===== src/rtl/cache_bus_arbiter.sv =====
// Shares one downstream cache bus among NUM_REQ requesters, one burst at a time.
// Optional macro CACHE_ARB_RR_EN selects round-robin arbitration; otherwise fixed priority (index 0 first).
module cache_bus_arbiter #(
    parameter int NUM_REQ    = 2,
    parameter int DATA_WIDTH = 32,
    parameter int LEN_WIDTH  = 8
) (
    input  logic                            clk,
    input  logic                            rst,
    input  logic [NUM_REQ-1:0]              m_req_valid_i,
    output logic [NUM_REQ-1:0]              m_req_ready_o,
    input  logic [NUM_REQ-1:0]              m_req_write_i,
    input  logic [NUM_REQ*32-1:0]           m_req_addr_i,
    input  logic [NUM_REQ*LEN_WIDTH-1:0]    m_req_len_i,
    input  logic [NUM_REQ*DATA_WIDTH-1:0]   m_wdata_i,
    input  logic [NUM_REQ-1:0]              m_wvalid_i,
    input  logic [NUM_REQ-1:0]              m_wlast_i,
    output logic [NUM_REQ-1:0]              m_wready_o,
    output logic [NUM_REQ-1:0]              m_rvalid_o,
    output logic [NUM_REQ-1:0]              m_rlast_o,
    output logic [DATA_WIDTH-1:0]           m_rdata_o,
    output logic [NUM_REQ-1:0]              m_wdone_o,
    output logic                            s_req_valid_o,
    input  logic                            s_req_ready_i,
    output logic                            s_req_write_o,
    output logic [31:0]                     s_req_addr_o,
    output logic [LEN_WIDTH-1:0]            s_req_len_o,
    output logic [DATA_WIDTH-1:0]           s_wdata_o,
    output logic                            s_wvalid_o,
    output logic                            s_wlast_o,
    input  logic                            s_wready_i,
    input  logic                            s_rvalid_i,
    input  logic                            s_rlast_i,
    input  logic [DATA_WIDTH-1:0]           s_rdata_i,
    input  logic                            s_wdone_i,
    output logic [NUM_REQ-1:0]              grant_o,
    output logic                            busy_o,
    output logic                            proto_err_o
);
    localparam int IDX_W = (NUM_REQ > 1) ? $clog2(NUM_REQ) : 1;

    typedef enum logic [2:0] {S_IDLE, S_ADDR, S_RDATA, S_WDATA, S_WRESP} state_e;

    state_e                 state_q, state_d;
    logic [IDX_W-1:0]       gnt_q, gnt_d;
    logic                   write_q, write_d;
    logic [31:0]            addr_q, addr_d;
    logic [LEN_WIDTH-1:0]   len_q, len_d;
    logic [LEN_WIDTH-1:0]   cnt_q, cnt_d;
    logic                   err_q, err_d;
    logic                   win_found;
    logic [IDX_W-1:0]       win_idx;
    logic                   beat, beat_last;

`ifdef CACHE_ARB_RR_EN
    logic [IDX_W-1:0] rr_q;

    // Pointer holds the last winner; reset value makes requester 0 the first pick.
    always_ff @(posedge clk) begin
        if (rst)
            rr_q <= IDX_W'(NUM_REQ - 1);
        else if (state_q == S_IDLE && win_found)
            rr_q <= win_idx;
    end
`endif

    always_comb begin
        int j;
        win_found = 1'b0;
        win_idx   = '0;
        for (int k = 0; k < NUM_REQ; k++) begin
`ifdef CACHE_ARB_RR_EN
            j = (int'(rr_q) + 1 + k) % NUM_REQ;
`else
            j = k;
`endif
            if (!win_found && m_req_valid_i[j]) begin
                win_found = 1'b1;
                win_idx   = IDX_W'(j);
            end
        end
    end

    always_comb begin
        beat      = 1'b0;
        beat_last = 1'b0;
        if (state_q == S_RDATA) begin
            beat      = s_rvalid_i;
            beat_last = s_rlast_i;
        end else if (state_q == S_WDATA) begin
            beat      = m_wvalid_i[gnt_q] & s_wready_i;
            beat_last = m_wlast_i[gnt_q];
        end
    end

    always_comb begin
        state_d       = state_q;
        gnt_d         = gnt_q;
        write_d       = write_q;
        addr_d        = addr_q;
        len_d         = len_q;
        cnt_d         = cnt_q;
        err_d         = err_q;
        m_req_ready_o = '0;
        m_wready_o    = '0;
        m_rvalid_o    = '0;
        m_rlast_o     = '0;
        m_rdata_o     = '0;
        m_wdone_o     = '0;
        s_req_valid_o = 1'b0;
        s_req_write_o = 1'b0;
        s_req_addr_o  = '0;
        s_req_len_o   = '0;
        s_wdata_o     = '0;
        s_wvalid_o    = 1'b0;
        s_wlast_o     = 1'b0;
        grant_o       = '0;

        if (state_q != S_IDLE) grant_o[gnt_q] = 1'b1;

        case (state_q)
            S_IDLE: begin
                if (win_found && !rst) begin
                    m_req_ready_o[win_idx] = 1'b1;
                    gnt_d   = win_idx;
                    write_d = m_req_write_i[win_idx];
                    addr_d  = m_req_addr_i[win_idx*32 +: 32];
                    len_d   = m_req_len_i[win_idx*LEN_WIDTH +: LEN_WIDTH];
                    state_d = S_ADDR;
                end
            end
            S_ADDR: begin
                s_req_valid_o = 1'b1;
                s_req_write_o = write_q;
                s_req_addr_o  = addr_q;
                s_req_len_o   = len_q;
                if (s_req_ready_i) begin
                    cnt_d   = '0;
                    state_d = write_q ? S_WDATA : S_RDATA;
                end
            end
            S_RDATA: begin
                m_rvalid_o[gnt_q] = s_rvalid_i;
                m_rlast_o[gnt_q]  = s_rlast_i;
                m_rdata_o         = s_rdata_i;
                if (beat && beat_last) state_d = S_IDLE;
            end
            S_WDATA: begin
                s_wdata_o         = m_wdata_i[gnt_q*DATA_WIDTH +: DATA_WIDTH];
                s_wvalid_o        = m_wvalid_i[gnt_q];
                s_wlast_o         = m_wlast_i[gnt_q];
                m_wready_o[gnt_q] = s_wready_i;
                if (beat && beat_last) state_d = S_WRESP;
            end
            S_WRESP: begin
                if (s_wdone_i) begin
                    m_wdone_o[gnt_q] = 1'b1;
                    state_d          = S_IDLE;
                end
            end
            default: state_d = S_IDLE;
        endcase

        // Length check: last must land exactly on beat len; counter saturates.
        if (beat) begin
            if (beat_last) begin
                if (cnt_q != len_q) err_d = 1'b1;
            end else if (cnt_q == len_q) begin
                err_d = 1'b1;
            end
            if (cnt_q != '1) cnt_d = cnt_q + 1'b1;
        end
        if (s_rvalid_i && state_q != S_RDATA) err_d = 1'b1;
        if (s_wdone_i && state_q != S_WRESP) err_d = 1'b1;
    end

    always_ff @(posedge clk) begin
        if (rst) begin
            state_q <= S_IDLE;
            gnt_q   <= '0;
            write_q <= 1'b0;
            addr_q  <= '0;
            len_q   <= '0;
            cnt_q   <= '0;
            err_q   <= 1'b0;
        end else begin
            state_q <= state_d;
            gnt_q   <= gnt_d;
            write_q <= write_d;
            addr_q  <= addr_d;
            len_q   <= len_d;
            cnt_q   <= cnt_d;
            err_q   <= err_d;
        end
    end

    assign busy_o      = (state_q != S_IDLE);
    assign proto_err_o = err_q;

endmodule


===== config.mk =====
export PLATFORM = asap7
export DESIGN_NAME = cache_bus_arbiter
export DESIGN_NICKNAME = d
export VERILOG_FILES = /design/src/rtl/cache_bus_arbiter.sv
export SDC_FILE = /design/constraint.sdc
export NUM_CORES = 1
export LEC_CHECK = 0
export ABC_AREA = 1
export CORE_MARGIN = 0.75
export CORE_UTILIZATION = 67
export CORNER = WC
export CTS_BUF_LIST = BUFx2_ASAP7_75t_R
export CTS_CLUSTER_SIZE = 14
export DETAILED_ROUTE_END_ITERATION = 10
export DONT_BUFFER_PORTS = 1
export PLACE_DENSITY = 0.86
export SYNTH_ARGS = -nofsm -noshare
export SYNTH_HDL_FRONTEND = slang
export SYNTH_SLANG_ARGS = --single-unit

===== constraint.sdc =====
# times in ps, capacitances in fF
create_clock -name clk -period 834 [get_ports clk]
set_input_delay 83.4 -clock clk [delete_from_list [all_inputs] [get_ports clk]]
set_output_delay 83.4 -clock clk [all_outputs]
set_load 3 [all_outputs]

===== asap7_excerpts/config.mk =====
# Some lines of asap7/config.mk
# The design's config.mk overrides what is set with ?=.
export DONT_USE_CELLS          = *x1p*_ASAP7* *xp*_ASAP7*
export DONT_USE_CELLS          += SDF* ICG*
export IO_PLACER_H             ?= M4
export IO_PLACER_V             ?= M5
export PLACE_DENSITY ?= 0.60
export MIN_ROUTING_LAYER       ?= M2
export MIN_CLK_ROUTING_LAYER   ?= M4
export MAX_ROUTING_LAYER       ?= M7

===== asap7_excerpts/tech.lef =====
# Some lines of asap7/lef/asap7_tech_1x_201209.lef
LAYER M1
  TYPE ROUTING ;
  DIRECTION VERTICAL ;
  PITCH 0.036 ;
  WIDTH 0.018 ;
END M1
LAYER M2
  TYPE ROUTING ;
  DIRECTION HORIZONTAL ;
  WIDTH 0.018 ;
  PITCH 0.045 0.036 ;
END M2
LAYER M3
  TYPE ROUTING ;
  DIRECTION VERTICAL ;
  PITCH 0.036 ;
  WIDTH 0.018 ;
END M3
LAYER M4
  TYPE ROUTING ;
  DIRECTION HORIZONTAL ;
  PITCH 0.048 ;
  WIDTH 0.024 ;
END M4
LAYER M5
  TYPE ROUTING ;
  DIRECTION VERTICAL ;
  PITCH 0.048 ;
  WIDTH 0.024 ;
END M5
LAYER M6
  TYPE ROUTING ;
  DIRECTION HORIZONTAL ;
  PITCH 0.064 ;
  WIDTH 0.032 ;
END M6
LAYER M7
  TYPE ROUTING ;
  DIRECTION VERTICAL ;
  PITCH 0.064 ;
  WIDTH 0.032 ;
  TYPE ROUTING ;
  DIRECTION VERTICAL ;
END M7
# Some lines of asap7/lef/asap7sc7p5t_28_R_1x_220121a.lef
SITE asap7sc7p5t
  CLASS CORE ;
  SIZE 0.054 BY 0.270 ;
END asap7sc7p5t

===== asap7_excerpts/setRC.tcl =====
# Some lines of asap7/setRC.tcl
# kohm/um and fF/um, for estimates until the routed wires are extracted.
set_layer_rc -layer M2 -resistance 4.62311E-02 -capacitance 1.84542E-01
set_layer_rc -layer M3 -resistance 3.63251E-02 -capacitance 1.53955E-01
set_layer_rc -layer M4 -resistance 2.03083E-02 -capacitance 1.89434E-01
set_layer_rc -layer M5 -resistance 1.93005E-02 -capacitance 1.71593E-01
set_layer_rc -layer M6 -resistance 1.18619E-02 -capacitance 1.76146E-01
set_layer_rc -layer M7 -resistance 1.25311E-02 -capacitance 1.47030E-01
set_wire_rc -signal -resistance 3.23151E-02 -capacitance 1.73323E-01
set_wire_rc -clock -resistance 5.13971E-02 -capacitance 1.44549E-01

===== asap7_excerpts/cells.lib =====
/* An excerpt, not the whole library; the values are those that the flow read. Cells: for some kinds
   of gate, the type with the most instances after synthesis of run 1. It also covers part of the
   worst setup path after layout of run 1. Some of that path's arcs have their delay table, in full.
   All files have the units and conditions of the first. Everything else is left out. */
/* asap7/lib/NLDM/asap7sc7p5t_AO_RVT_SS_nldm_211120.lib.gz */
library (asap7sc7p5t_AO_RVT_SS_nldm_211120) {
  delay_model : table_lookup;
  capacitive_load_unit (1,ff);
  leakage_power_unit : "1pW";
  time_unit : "1ps";
  voltage_unit : "1V";
  nom_temperature : 100;
  nom_voltage : 0.63;
  operating_conditions (PVT_0P63V_100C) {
    process : 1;
    temperature : 100;
    voltage : 0.63;
  }
  cell (AOI21x1_ASAP7_75t_R) {
    area : 0.11664;
    leakage_power () {
      value : 1808.77;
    }
    pin (Y) {
      direction : output;
      function : "(!A1 * !B) + (!A2 * !B)";
      max_capacitance : 23.04;
    }
    pin (A1) {
      direction : input;
      capacitance : 1.02945;
    }
    pin (A2) {
      direction : input;
      capacitance : 0.885352;
    }
    pin (B) {
      direction : input;
      capacitance : 1.06635;
    }
  }
}
/* asap7/lib/NLDM/asap7sc7p5t_INVBUF_RVT_SS_nldm_220122.lib.gz */
library (asap7sc7p5t_INVBUF_RVT_SS_nldm_211120) {
  lu_table_template (delay_template_7x7_x1) {
    variable_1 : input_net_transition;
    variable_2 : total_output_net_capacitance;
  }
  cell (INVx1_ASAP7_75t_R) {
    area : 0.04374;
    leakage_power () {
      value : 707.158;
    }
    pin (Y) {
      direction : output;
      function : "!A";
      max_capacitance : 46.08;
    }
    pin (A) {
      direction : input;
      capacitance : 0.578766;
    }
  }
  cell (INVx4_ASAP7_75t_R) {
    area : 0.08748;
    pin (Y) {
      direction : output;
      function : "!A";
      max_capacitance : 184.32;
      timing () {
        related_pin : "A";
        timing_sense : negative_unate;
        timing_type : combinational;
        cell_rise (delay_template_7x7_x1) {
          index_1 ("5, 10, 20, 40, 80, 160, 320");
          index_2 ("2.88, 5.76, 11.52, 23.04, 46.08, 92.16, 184.32");
          values ( \
            "9.30112, 14.0842, 23.317, 41.8386, 78.8539, 152.86, 300.86", \
            "11.1185, 15.8046, 25.1258, 43.6477, 80.6309, 154.612, 302.613", \
            "14.5135, 19.4828, 28.7898, 47.4417, 84.4313, 158.437, 306.26", \
            "19.2144, 26.0585, 36.3191, 54.8211, 92.11, 166.13, 314.061", \
            "25.3503, 34.9555, 49.2317, 70.1159, 106.984, 180.638, 328.333", \
            "33.1468, 46.2314, 66.203, 95.5096, 137.691, 211.106, 358.591", \
            "42.8763, 61.0605, 88.4635, 128.598, 187.184, 272.361, 420.526" \
          );
        }
      }
    }
    pin (A) {
      direction : input;
      capacitance : 2.17094;
    }
  }
}
/* asap7/lib/NLDM/asap7sc7p5t_SIMPLE_RVT_SS_nldm_211120.lib.gz */
library (asap7sc7p5t_SIMPLE_RVT_SS_nldm_211120) {
  lu_table_template (delay_template_7x7_x1) {
    variable_1 : input_net_transition;
    variable_2 : total_output_net_capacitance;
  }
  cell (AND2x2_ASAP7_75t_R) {
    area : 0.08748;
    leakage_power () {
      value : 2258.46;
    }
    pin (Y) {
      direction : output;
      function : "(A * B)";
      max_capacitance : 92.16;
    }
    pin (A) {
      direction : input;
      capacitance : 0.447496;
    }
    pin (B) {
      direction : input;
      capacitance : 0.490388;
    }
  }
  cell (NOR2x2_ASAP7_75t_R) {
    area : 0.1458;
    pin (Y) {
      direction : output;
      function : "(!A * !B)";
      max_capacitance : 92.16;
      timing () {
        related_pin : "B";
        timing_sense : negative_unate;
        timing_type : combinational;
        cell_fall (delay_template_7x7_x1) {
          index_1 ("5, 10, 20, 40, 80, 160, 320");
          index_2 ("1.44, 2.88, 5.76, 11.52, 23.04, 46.08, 92.16");
          values ( \
            "10.3059, 13.9895, 21.1008, 35.1225, 63.0514, 118.84, 230.519", \
            "12.0117, 15.7406, 22.9417, 36.9486, 64.8714, 120.69, 232.24", \
            "15.6109, 19.4243, 26.5561, 40.7421, 68.6444, 124.404, 235.833", \
            "20.764, 25.9905, 34.0992, 48.1849, 76.2921, 132.044, 243.336", \
            "28.0662, 35.3628, 46.5631, 63.4651, 91.5749, 147.092, 258.34", \
            "38.5984, 48.7032, 64.3616, 87.7314, 122.444, 178.716, 288.761", \
            "54.1154, 67.5355, 89.3344, 121.215, 169.709, 239.811, 352.845" \
          );
        }
      }
    }
    pin (A) {
      direction : input;
      capacitance : 1.81013;
    }
    pin (B) {
      direction : input;
      capacitance : 1.92722;
    }
  }
}

-- The excerpt's cells in the synthesized netlist of run 1
- instances and area (cell ; count ; area of all instances (µm²)):
    AND2x2 ; 140 ; 12.247
    INVx1 ; 63 ; 2.756
    AOI21x1 ; 56 ; 6.532
    NOR2x2 ; 4 ; 0.583
    INVx4 ; 1 ; 0.087
    types not in the excerpt (28) ; 304 ; 44.906
    total ; 568 ; 67.112

-- Cell delays on the worst setup path of the routed design of run 1
With extracted wires. A load is pins plus wire; the timer also models wire resistance, so a delay can differ from the table's value at that load.
- path kind: register -> output
- clock arrival at the launching flip-flop: 84.6 ps
- arc by arc (cell ; pins ; edges ; wire delay to the input (ps) ; input slew (ps) ; fanout ; load capacitance (fF) ; arc delay (ps) ; output arrival (ps)):
    DFFHQNx1 ; CLK -> QN ; rise -> fall ; 0.0 ; 70.0 ; 8 ; 9.31 ; 148.2 ; 232.8
    INVx3 ; A -> Y ; fall -> rise ; 0.7 ; 121.0 ; 5 ; 6.24 ; 49.0 ; 282.5
    NOR2x2 ; A -> Y ; rise -> fall ; 0.3 ; 61.3 ; 5 ; 6.17 ; 43.8 ; 326.7
    INVx4 ; A -> Y ; fall -> rise ; 0.5 ; 48.0 ; 2 ; 5.93 ; 27.9 ; 355.1
    NOR2x2 ; B -> Y ; rise -> fall ; 0.2 ; 33.9 ; 3 ; 3.25 ; 24.9 ; 380.2
    INVx3 ; A -> Y ; fall -> rise ; 0.3 ; 31.9 ; 18 ; 23.64 ; 61.0 ; 441.5
    NOR2x2 ; B -> Y ; rise -> fall ; 4.4 ; 126.8 ; 11 ; 18.56 ; 96.1 ; 542.0
    BUFx3 ; A -> Y ; fall -> fall ; 1.1 ; 123.3 ; 11 ; 23.95 ; 94.6 ; 637.7
- arrival time: 642.1 ps
- data required time: 750.6 ps
- path slack: 108.5 ps

==> results of run 1 <==
cell usage after synthesis, types with 3 or more instances:
cell type	instances
NAND2x1	20
NAND3x1	6
INVx1	63
AO21x1	40
XOR2x2	3
AOI21x1	56
NAND2x2	42
BUFx12f	4
OR3x1	6
AOI22x1	42
BUFx2	32
AND2x2	140
DFFHQNx1	54
XNOR2x2	8
NOR2x1	16
OAI21x1	11
NOR2x2	4
per-stage QoR:
stage / power [mW] / area, sq um / instances / worst slack, ps
2_1_floorplan: 0.2045 / 67.11 / 568 / 387.6
3_3_place_gp: 0.2026 / 65.92 / 605 / 232.3
3_5_place_dp: 0.2044 / 65.92 / 605 / 221.1
4_1_cts: 0.2393 / 72.75 / 697 / 111.2
5_1_grt: 0.2486 / 72.75 / 697 / 87.25
6_report: 0.2410 / 72.75 / 697 / 108.5
layout by cell type (no fill, tap or decap), types with 3 or more instances in the layout:
cell      count
NOR2x2        4
NOR2x1       16
AOI22x1      42
DFFHQNx1     53
AOI21x1      56
OAI21x1      11
XNOR2x2       8
NAND2x2      42
AND2x2      140
INVx1        62
AO21x1       40
NAND3x1       6
XOR2x2        3
INVx2         4
NAND2x1      20
OR3x1         6
BUFx2        91
what timing repair did:
| item | 4_1_cts | 5_1_grt |
|---|---|---|
| setup endpoints to repair | 0 | 0 |
| hold buffers | 85 | 0 |
| hold endpoints to repair | 52 | 0 |
how the worst min path moves through the flow:
stage | from | end | slack (ps) | cells after the start
floorplan | m_req_addr_i[0] | addr_q[0] | 94 | 2
global placement | rst | len_q[4] | 79 | 1
detailed placement | rst | len_q[5] | 81 | 1
CTS | s_wdone_i | state_q[2] | 6 | 2
global route | s_wdone_i | state_q[2] | 2 | 2
finish | s_wdone_i | state_q[2] | 8 | 2
power by group through the flow:
stage	clock (mW)	combinational, mW	sequential [mW]
detailed placement	0	0.119	0.0851
global placement	0	0.118	0.0848
CTS	0.0255	0.131	0.0825
global route	0.0268	0.138	0.0834
finish	0.0253	0.133	0.0827
floorplan	0	0.124	0.0802
cell type report:
type | count | area, sq um
flip-flops and latches | 54 | 15.76
well taps | 72 | 2.100
clock inverters | 2 | 0.1750
fillers | 433 | 24.35
clock buffers | 5 | 0.3645
repair buffers | 89 | 6.678
multi-input cells | 407 | 44.56
inverters | 68 | 3.120
logic make-up (layout without fill, tap and decap cells):
logic type | Yosys count | count (layout)
buffers and inverters | 107 | 164
AND/OR/NAND/NOR | 243 | 243
flip-flops | 54 | 54
AO/OA/AOI/OAI | 153 | 153
XOR/XNOR | 11 | 11
layer usage:
layer,GRT usage [%],up-vias
M7,0,-
M6,0,0
M5,6.760,0
M4,10.05,171
M3,30.24,478
M2,27.13,2584
M1,-,1931
state kept, by name, summed over array words and instances, names as in the netlist:
signal and cells:
write_q 1, gnt_q 1, proto_err_o 1, len_q 8
state_q 3, cnt_q 8, addr_q 32
worst max-delay path, stage by stage, from the launching register on:
cell and delay (ps):
DFFHQNx1 148, INVx3 49, NOR2x2 44, INVx4 28
NOR2x2 25, INVx3 61, NOR2x2 96, BUFx3 95
==> results.tsv, run 1 <==
metric	value	unit
reg2reg_depth	10	
hold_violations	0	
synthesis.area	67.11	sq um
rr_endpoint	len_q[6]	
drtIter0Drc	91	
areaGrowthSynthToFinish	8.407	%
clock_path_buffers	2	
insertion_delay	88	ps
critical_path_required	751	ps
io_buffers	0	
fin_skew	11.25	ps
route.m4.wl	275	um
hp-class	input pin to flip-flop	
cts_root_buf	BUFx2	
cts_tree	done	
crit_type	flip-flop to output port	
wirelength	1686	um
cts.sinks	54	
htreeDepth	2	
synth-simple-area-share	36.93	%
ys.flop_type	DFFHQNx1	
endpoint	m_req_ready_o[0]	
synthArstFlopShare	0	%
ys_seq_area_share	23.46	%
yosysWarnings	1	
synth_top_cell_area_share	23.46	%
grtUsageTotal	15.08	%
cp-end-kind	output port	
internal_power	0.1299	mW
power.switching	0.1101	mW
ios	313	
grt_pass1_vias	5252	
syn_inst	568	
rr_startpoint	state_q[0]	
power.share.clock	10.5	%
ant_nets	0	
num_rows	36	
netlist_top_cells_area	DFFHQNx1 (23%), AND2x2 (18%), AOI21x1 (9.7%)	
viasPerCell	7.409	
gr-total-overflow	0	
tns	0	ps
r2r_setup_slack	178	ps
dieArea	132.4	sq um
synthAdderAreaFrac	0	%
wl_per_cell	2.419	um
grt_pass1_wl	2632	um
firstDrtPassIters	2	
synth_comb_area_leader	simple AND/OR/NAND/NOR gates	
holdWs	7.788	ps
synth_seq_cells	54	
postCtsSetupBuffers	0	
diodes	0	
coreArea	97.10	sq um
routabilityCongestion	0.5585	
final_nets	816	
syn_nets	759	
die_height	11.51	um
combPwrFrac	55.1	%
status	finished, final reports clean	
synth_top_area_cell	DFFHQNx1	
worst_pin_slew	251.8	ps
start_util	69.11	%
clk_pin_slew_worst_paths	70	ps
finalSetupViolations	0	
p_sw_share	45.70	%
ir_drop	1.145	mV
rsz0062_at_grt	no	
hpwl	1240	um
worstPathMaxFanout	18	
via_count	5164	
worst_ep_arrival_time	642	ps
die_x	11.51	um
wl_m3	775	um
syn_avg_cell_area	0.1182	sq um
fin_crit	725.5	ps
critPathLaunchType	flip-flop	
crit_start	state_q[0]	
drc	0	
drv_slew	0	
max_cap_viol_count	0	
m2Wirelength	488	um
drive_gt1_share	48.96	%
p_leak	957.7	nW
cts_buffers	5	
grt_max_degree	53	
period_share	86.99	%
seqPwrFrac	34.3	%
synth-compound-area-share	26.83	%
utilization	74.92	%
synth.distinct_cells	33	
slew_headroom	21.30	%
synth-xor-area-share	2.629	%
topRoutingLayerUsed	M5	
timing.fmax	1378	MHz
power.density	3312	nW/um^2
(Power assumes the default switching activity.)
==> run 2, diff against run 1 <==
--- a/config.mk
+++ b/config.mk
@@ -14,6 +14,7 @@
 export DETAILED_ROUTE_END_ITERATION = 10
 export DONT_BUFFER_PORTS = 1
 export PLACE_DENSITY = 0.86
+export REMOVE_ABC_BUFFERS = 1
 export SYNTH_ARGS = -nofsm -noshare
 export SYNTH_HDL_FRONTEND = slang
 export SYNTH_SLANG_ARGS = --single-unit
==> results.tsv, run 2 (same netlist as run 1, synthesis figures left out) <==
metric	value	unit	change
ios	313		unchanged
final_nets	818		was 816
m2Wirelength	454	um	was 488 um
clock_path_buffers	2		unchanged
crit_type	flip-flop to output port		unchanged
clk_pin_slew_worst_paths	69	ps	was 70 ps
viasPerCell	7.359		was 7.409
ant_nets	0		unchanged
grt_pass1_wl	2562	um	was 2632 um
top_regs	addr_q x32, cnt_q x8, len_q x8		unchanged
num_rows	36		unchanged
cts_buffers	5		unchanged
wirelength	1664	um	was 1686 um
p_sw_share	45.41	%	was 45.70%
drc	0		unchanged
dieArea	132.4	sq um	unchanged
final_cell_mix	AND2x2 (140), BUFx2 (93), INVx1 (62), AOI21x1 (56), DFFHQNx1 (53)		was AND2x2 (140), BUFx2 (91), INVx1 (62), AOI21x1 (56), DFFHQNx1 (53)
period_share	88.17	%	was 86.99%
combPwrFrac	55.3	%	was 55.1%
hp-class	input pin to flip-flop		unchanged
drv_slew	0		unchanged
route.m4.wl	253	um	was 275 um
wl_per_cell	2.381	um	was 2.419 um
largest_reg_flops	32		unchanged
routabilityCongestion	0.5885		was 0.5585
worstPathMaxFanout	19		was 18
slew_headroom	22.41	%	was 21.30%
critPathLaunchType	flip-flop		unchanged
grt_max_degree	51		was 53
fin_crit	735.4	ps	was 725.5 ps
finalSetupViolations	0		unchanged
start_util	69.11	%	unchanged
r2r_setup_slack	161	ps	was 178 ps
grtUsageTotal	14.74	%	was 15.08%
ir_drop	1.600	mV	was 1.145 mV
die_x	11.51	um	unchanged
postCtsSetupBuffers	0		unchanged
areaGrowthSynthToFinish	8.559	%	was 8.407%
drtIter0Drc	112		was 91
drive_gt1_share	49.12	%	was 48.96%
cts.sinks	54		unchanged
firstDrtPassIters	4		was 2
critical_path_required	751	ps	about the same
status	finished, final reports clean		unchanged
htreeDepth	2		unchanged
grt_pass1_vias	5178		was 5252
diodes	0		unchanged
holdWs	8.527	ps	was 7.788 ps
worst_pin_slew	248.3	ps	was 251.8 ps
cts_root_buf	BUFx2		unchanged
power.density	3285	nW/um^2	was 3312 nW/um^2
top_register	addr_q		unchanged
worst_ep_arrival_time	652	ps	was 642 ps
wl_m3	792	um	was 775 um
cp-end-kind	output port		unchanged
tns	0	ps	unchanged
fin_skew	11.78	ps	was 11.25 ps
final_common_cell	AND2x2		unchanged
timing.fmax	1360	MHz	was 1378 MHz
power.share.clock	10.2	%	was 10.5%
cts_tree	done		unchanged
insertion_delay	90	ps	was 88 ps
via_count	5144		was 5164
hold_violations	0		unchanged
io_buffers	0		unchanged
p_leak	958.3	nW	was 957.7 nW
hpwl	1247	um	was 1240 um
die_height	11.51	um	unchanged
power.switching	0.1087	mW	was 0.1101 mW
coreArea	97.10	sq um	unchanged
rsz0062_at_grt	no		unchanged
max_cap_viol_count	0		unchanged
internal_power	0.1297	mW	was 0.1299 mW
gr-total-overflow	0		unchanged
seqPwrFrac	34.4	%	was 34.3%
-- run 2: cell count changes in the layout (fill, tap and decap cells not counted) --
cell / change
INVx6: -1
BUFx2: +2
INVx3: +1
-- run 2: area by class of cell --
class / count / area, sq um
clock buffer: 5 / 0.3645
clock inverter: 2 / 0.1312
fill: 453 / 24.25
inverter: 68 / 3.120
multi-input combinational: 407 / 44.56
sequential: 54 / 15.76
tap: 72 / 2.100
timing repair buffer: 91 / 6.823
-- run 2: repair_timing --
action | in CTS | in global routing
hold endpoints to repair | 50 | 2
hold buffers | 84 | 2
setup endpoints to repair | 0 | 0
-- run 2: worst max-delay path: stages (launching register included) --
cell and delay, ps:
DFFHQNx1 148, INVx3 48, NOR2x2 43, INVx4 27, NOR2x2 25, INVx3 65
NOR2x2 107, BUFx6f 80
-- run 2: stage by stage --
| stage | utilization (%) | area, sq um | power (mW) | cells | setup slack (ps) |
|---|---|---|---|---|---|
| 2_1_floorplan | - | 63.41 | 0.1959 | 529 | 49.59 |
| 3_3_place_gp | 67.96 | 65.99 | 0.2027 | 606 | 226.7 |
| 3_5_place_dp | 67.96 | 65.99 | 0.2044 | 606 | 214.9 |
| 4_1_cts | 74.88 | 72.71 | 0.2379 | 697 | 108.3 |
| 5_1_grt | 75.03 | 72.86 | 0.2472 | 699 | 77.20 |
| 6_report | 75.03 | 72.86 | 0.2393 | 699 | 98.64 |
-- run 2: power groups by stage --
stage / Sequential (mW) / Clock, mW / Combinational, mW
final: 0.0824 / 0.0245 / 0.132
after global routing: 0.0832 / 0.0256 / 0.138
after CTS: 0.0823 / 0.0241 / 0.131
after detailed placement: 0.0850 / 0 / 0.119
after global placement: 0.0847 / 0 / 0.118
after floorplan: 0.0838 / 0 / 0.112
-- run 2: final timing paths --
| check | startpoint | cells after the start | to |
|---|---|---|---|
| max | state_q[0] | 7 | m_req_ready_o[0] |
| min reg2reg | cnt_q[4] | 2 | cnt_q[4] |
| min | s_wdone_i | 2 | state_q[2] |
| max reg2reg | state_q[0] | 10 | addr_q[15] |
-- run 2: routing by layer --
layer	share of wire, %	vias to the layer above	GRT usage (%)
M3	48	491	30.77
M2	27	2535	26.28
M1	-	1935	-
M5	9.8	0	7.504
M4	15	183	7.626
M6	0	0	0
M7	0	-	0
==> run 3, diff against run 2 <==
--- a/config.mk
+++ b/config.mk
@@ -13,6 +13,7 @@
 export CTS_CLUSTER_SIZE = 14
 export DETAILED_ROUTE_END_ITERATION = 10
 export DONT_BUFFER_PORTS = 1
+export HOLD_SLACK_MARGIN = 15.0
 export PLACE_DENSITY = 0.86
 export REMOVE_ABC_BUFFERS = 1
 export SYNTH_ARGS = -nofsm -noshare
==> results.tsv, run 3 (same netlist as run 1, synthesis figures left out) <==
metric	value	unit	change
rsz0062_at_grt	no		unchanged
seqPwrFrac	33.8	%	was 34.4%
hold_depth	3		was 2
p_leak	994.8	nW	was 958.3 nW
crit_type	flip-flop to output port		unchanged
fin_crit	737.3	ps	was 735.4 ps
ir_drop	1.600	mV	about the same
grtUsageTotal	15.59	%	was 14.74%
worst_ep_arrival_time	654	ps	was 652 ps
wirelength	1799	um	was 1664 um
rr_endpoint	addr_q[27]		was addr_q[15]
max_cap_viol_count	0		unchanged
ios	313		unchanged
final_cell_mix	AND2x2 (140), BUFx2 (130), INVx1 (62), AOI21x1 (56), DFFHQNx1 (53)		was AND2x2 (140), BUFx2 (93), INVx1 (62), AOI21x1 (56), DFFHQNx1 (53)
areaGrowthSynthToFinish	12.58	%	was 8.559%
drtIter0Drc	107		was 112
htreeDepth	2		unchanged
wl_per_cell	2.444	um	was 2.381 um
start_util	69.11	%	unchanged
via_count	5404		was 5144
power.switching	0.1113	mW	was 0.1087 mW
largest_reg_flops	32		unchanged
hp-class	input pin to flip-flop		unchanged
postLayoutCellArea	75.55	sq um	was 72.86 sq um
diodes	0		unchanged
hold_violations	0		unchanged
die_height	11.51	um	unchanged
cp-end-kind	output port		unchanged
place_area	65.99	sq um	unchanged
timing.fmax	1356	MHz	was 1360 MHz
gr-total-overflow	0		unchanged
routabilityCongestion	0.5885		unchanged
period_share	88.40	%	was 88.17%
fill_cells	424		was 453
worst_pin_slew	248.3	ps	about the same
critical_path_required	751	ps	about the same
r2r_setup_slack	154	ps	was 161 ps
drc	0		unchanged
cts_tree	done		unchanged
viasPerCell	7.342		was 7.359
tns	0	ps	unchanged
worstPathMaxFanout	19		unchanged
clock_path_buffers	2		unchanged
status	finished, final reports clean		unchanged
insertion_delay	90	ps	about the same
grt_pass1_wl	2696	um	was 2562 um
internal_power	0.1317	mW	was 0.1297 mW
io_buffers	0		unchanged
place_ws	214.9	ps	unchanged
postCtsSetupBuffers	0		unchanged
num_rows	36		unchanged
power.share.clock	10.1	%	was 10.2%
ant_nets	0		unchanged
hold_path_startpoint	m_req_addr_i[32]		was s_wdone_i
top_regs	addr_q x32, cnt_q x8, len_q x8		unchanged
fin_skew	12.47	ps	was 11.78 ps
power.density	3228	nW/um^2	was 3285 nW/um^2
grt_pass1_vias	5349		was 5178
drive_gt1_share	51.96	%	was 49.12%
hpwl	1247	um	unchanged
finalSetupViolations	0		unchanged
final_common_cell	AND2x2		unchanged
reg2reg_depth	11		was 10
top_register	addr_q		unchanged
grt_max_degree	54		was 51
cts_root_buf	BUFx2		unchanged
cts_buffers	5		unchanged
dieArea	132.4	sq um	unchanged
rr_startpoint	state_q[0]		unchanged
p_total	0.2439	mW	was 0.2393 mW
firstDrtPassIters	2		was 4
min_to	addr_q[0]		was state_q[2]
die_x	11.51	um	unchanged
hold_buffers	113		was 84
p_sw_share	45.61	%	was 45.41%
clk_pin_slew_worst_paths	78	ps	was 69 ps
utilization	77.81	%	was 75.03%
combPwrFrac	56.1	%	was 55.3%
final_nets	855		was 818
cts.sinks	54		unchanged
drv_slew	0		unchanged
coreArea	97.10	sq um	unchanged
critPathLaunchType	flip-flop		unchanged
slew_headroom	22.40	%	was 22.41%
layout_setup_ws	96.74	ps	was 98.64 ps
[run 3: cell count changes in the layout (fill, tap and decap cells not counted)]
cell and delta:
BUFx2 +37
[run 3: per-layer routing]
| layer | global-route usage, % | routed length, um | vias up |
|---|---|---|---|
| M5 | 7.318 | 149 | 0 |
| M6 | 0 | 0 | 0 |
| M7 | 0 | 0 | - |
| M4 | 7.356 | 253 | 173 |
| M1 | - | - | 2009 |
| M2 | 28.33 | 491 | 2713 |
| M3 | 33.10 | 904 | 509 |
[run 3: worst max path at each step]
stage                           from                to  slack (ps)
final                     state_q[0]  m_req_ready_o[0]          97
after global routing      state_q[0]  m_req_ready_o[0]          79
after CTS                 state_q[0]  m_req_ready_o[0]         108
after detailed placement  state_q[0]         addr_q[6]         215
after global placement    state_q[0]  m_req_ready_o[0]         227
after floorplan           state_q[0]             gnt_q          50
[run 3: cell type report]
class	count	area [sq um]	share of cell area [%]
Inverter	68	3.120	4.130
Clock buffer	5	0.3645	0.4824
Timing Repair Buffer	128	9.521	12.60
Tap cell	72	2.100	2.779
Sequential cell	54	15.76	20.86
Multi-Input combinational cell	407	44.56	58.97
Clock inverter	2	0.1312	0.1737
[run 3: worst max-delay path: stages (launching register included)]
cell and delay (ps):
DFFHQNx1 148, INVx3 48, NOR2x2 43, INVx4 27
NOR2x2 25, INVx3 65, NOR2x2 107, BUFx6f 80
[run 3: power groups by stage]
stage | Sequential (mW) | Combinational, mW | Clock [mW]
finish | 0.0825 | 0.137 | 0.0246
global route | 0.0833 | 0.142 | 0.0259
CTS | 0.0823 | 0.134 | 0.0241
floorplan | 0.0838 | 0.112 | 0
global placement | 0.0847 | 0.118 | 0
detailed placement | 0.0850 | 0.119 | 0
[run 3: through the flow]
step / instances / hold WS (ps)
detailed placement: 606 / 79.39
CTS: 726 / 15.03
global placement: 606 / 78.38
global route: 736 / 14.79
floorplan: 529 / 74.72
finish: 736 / 17.58
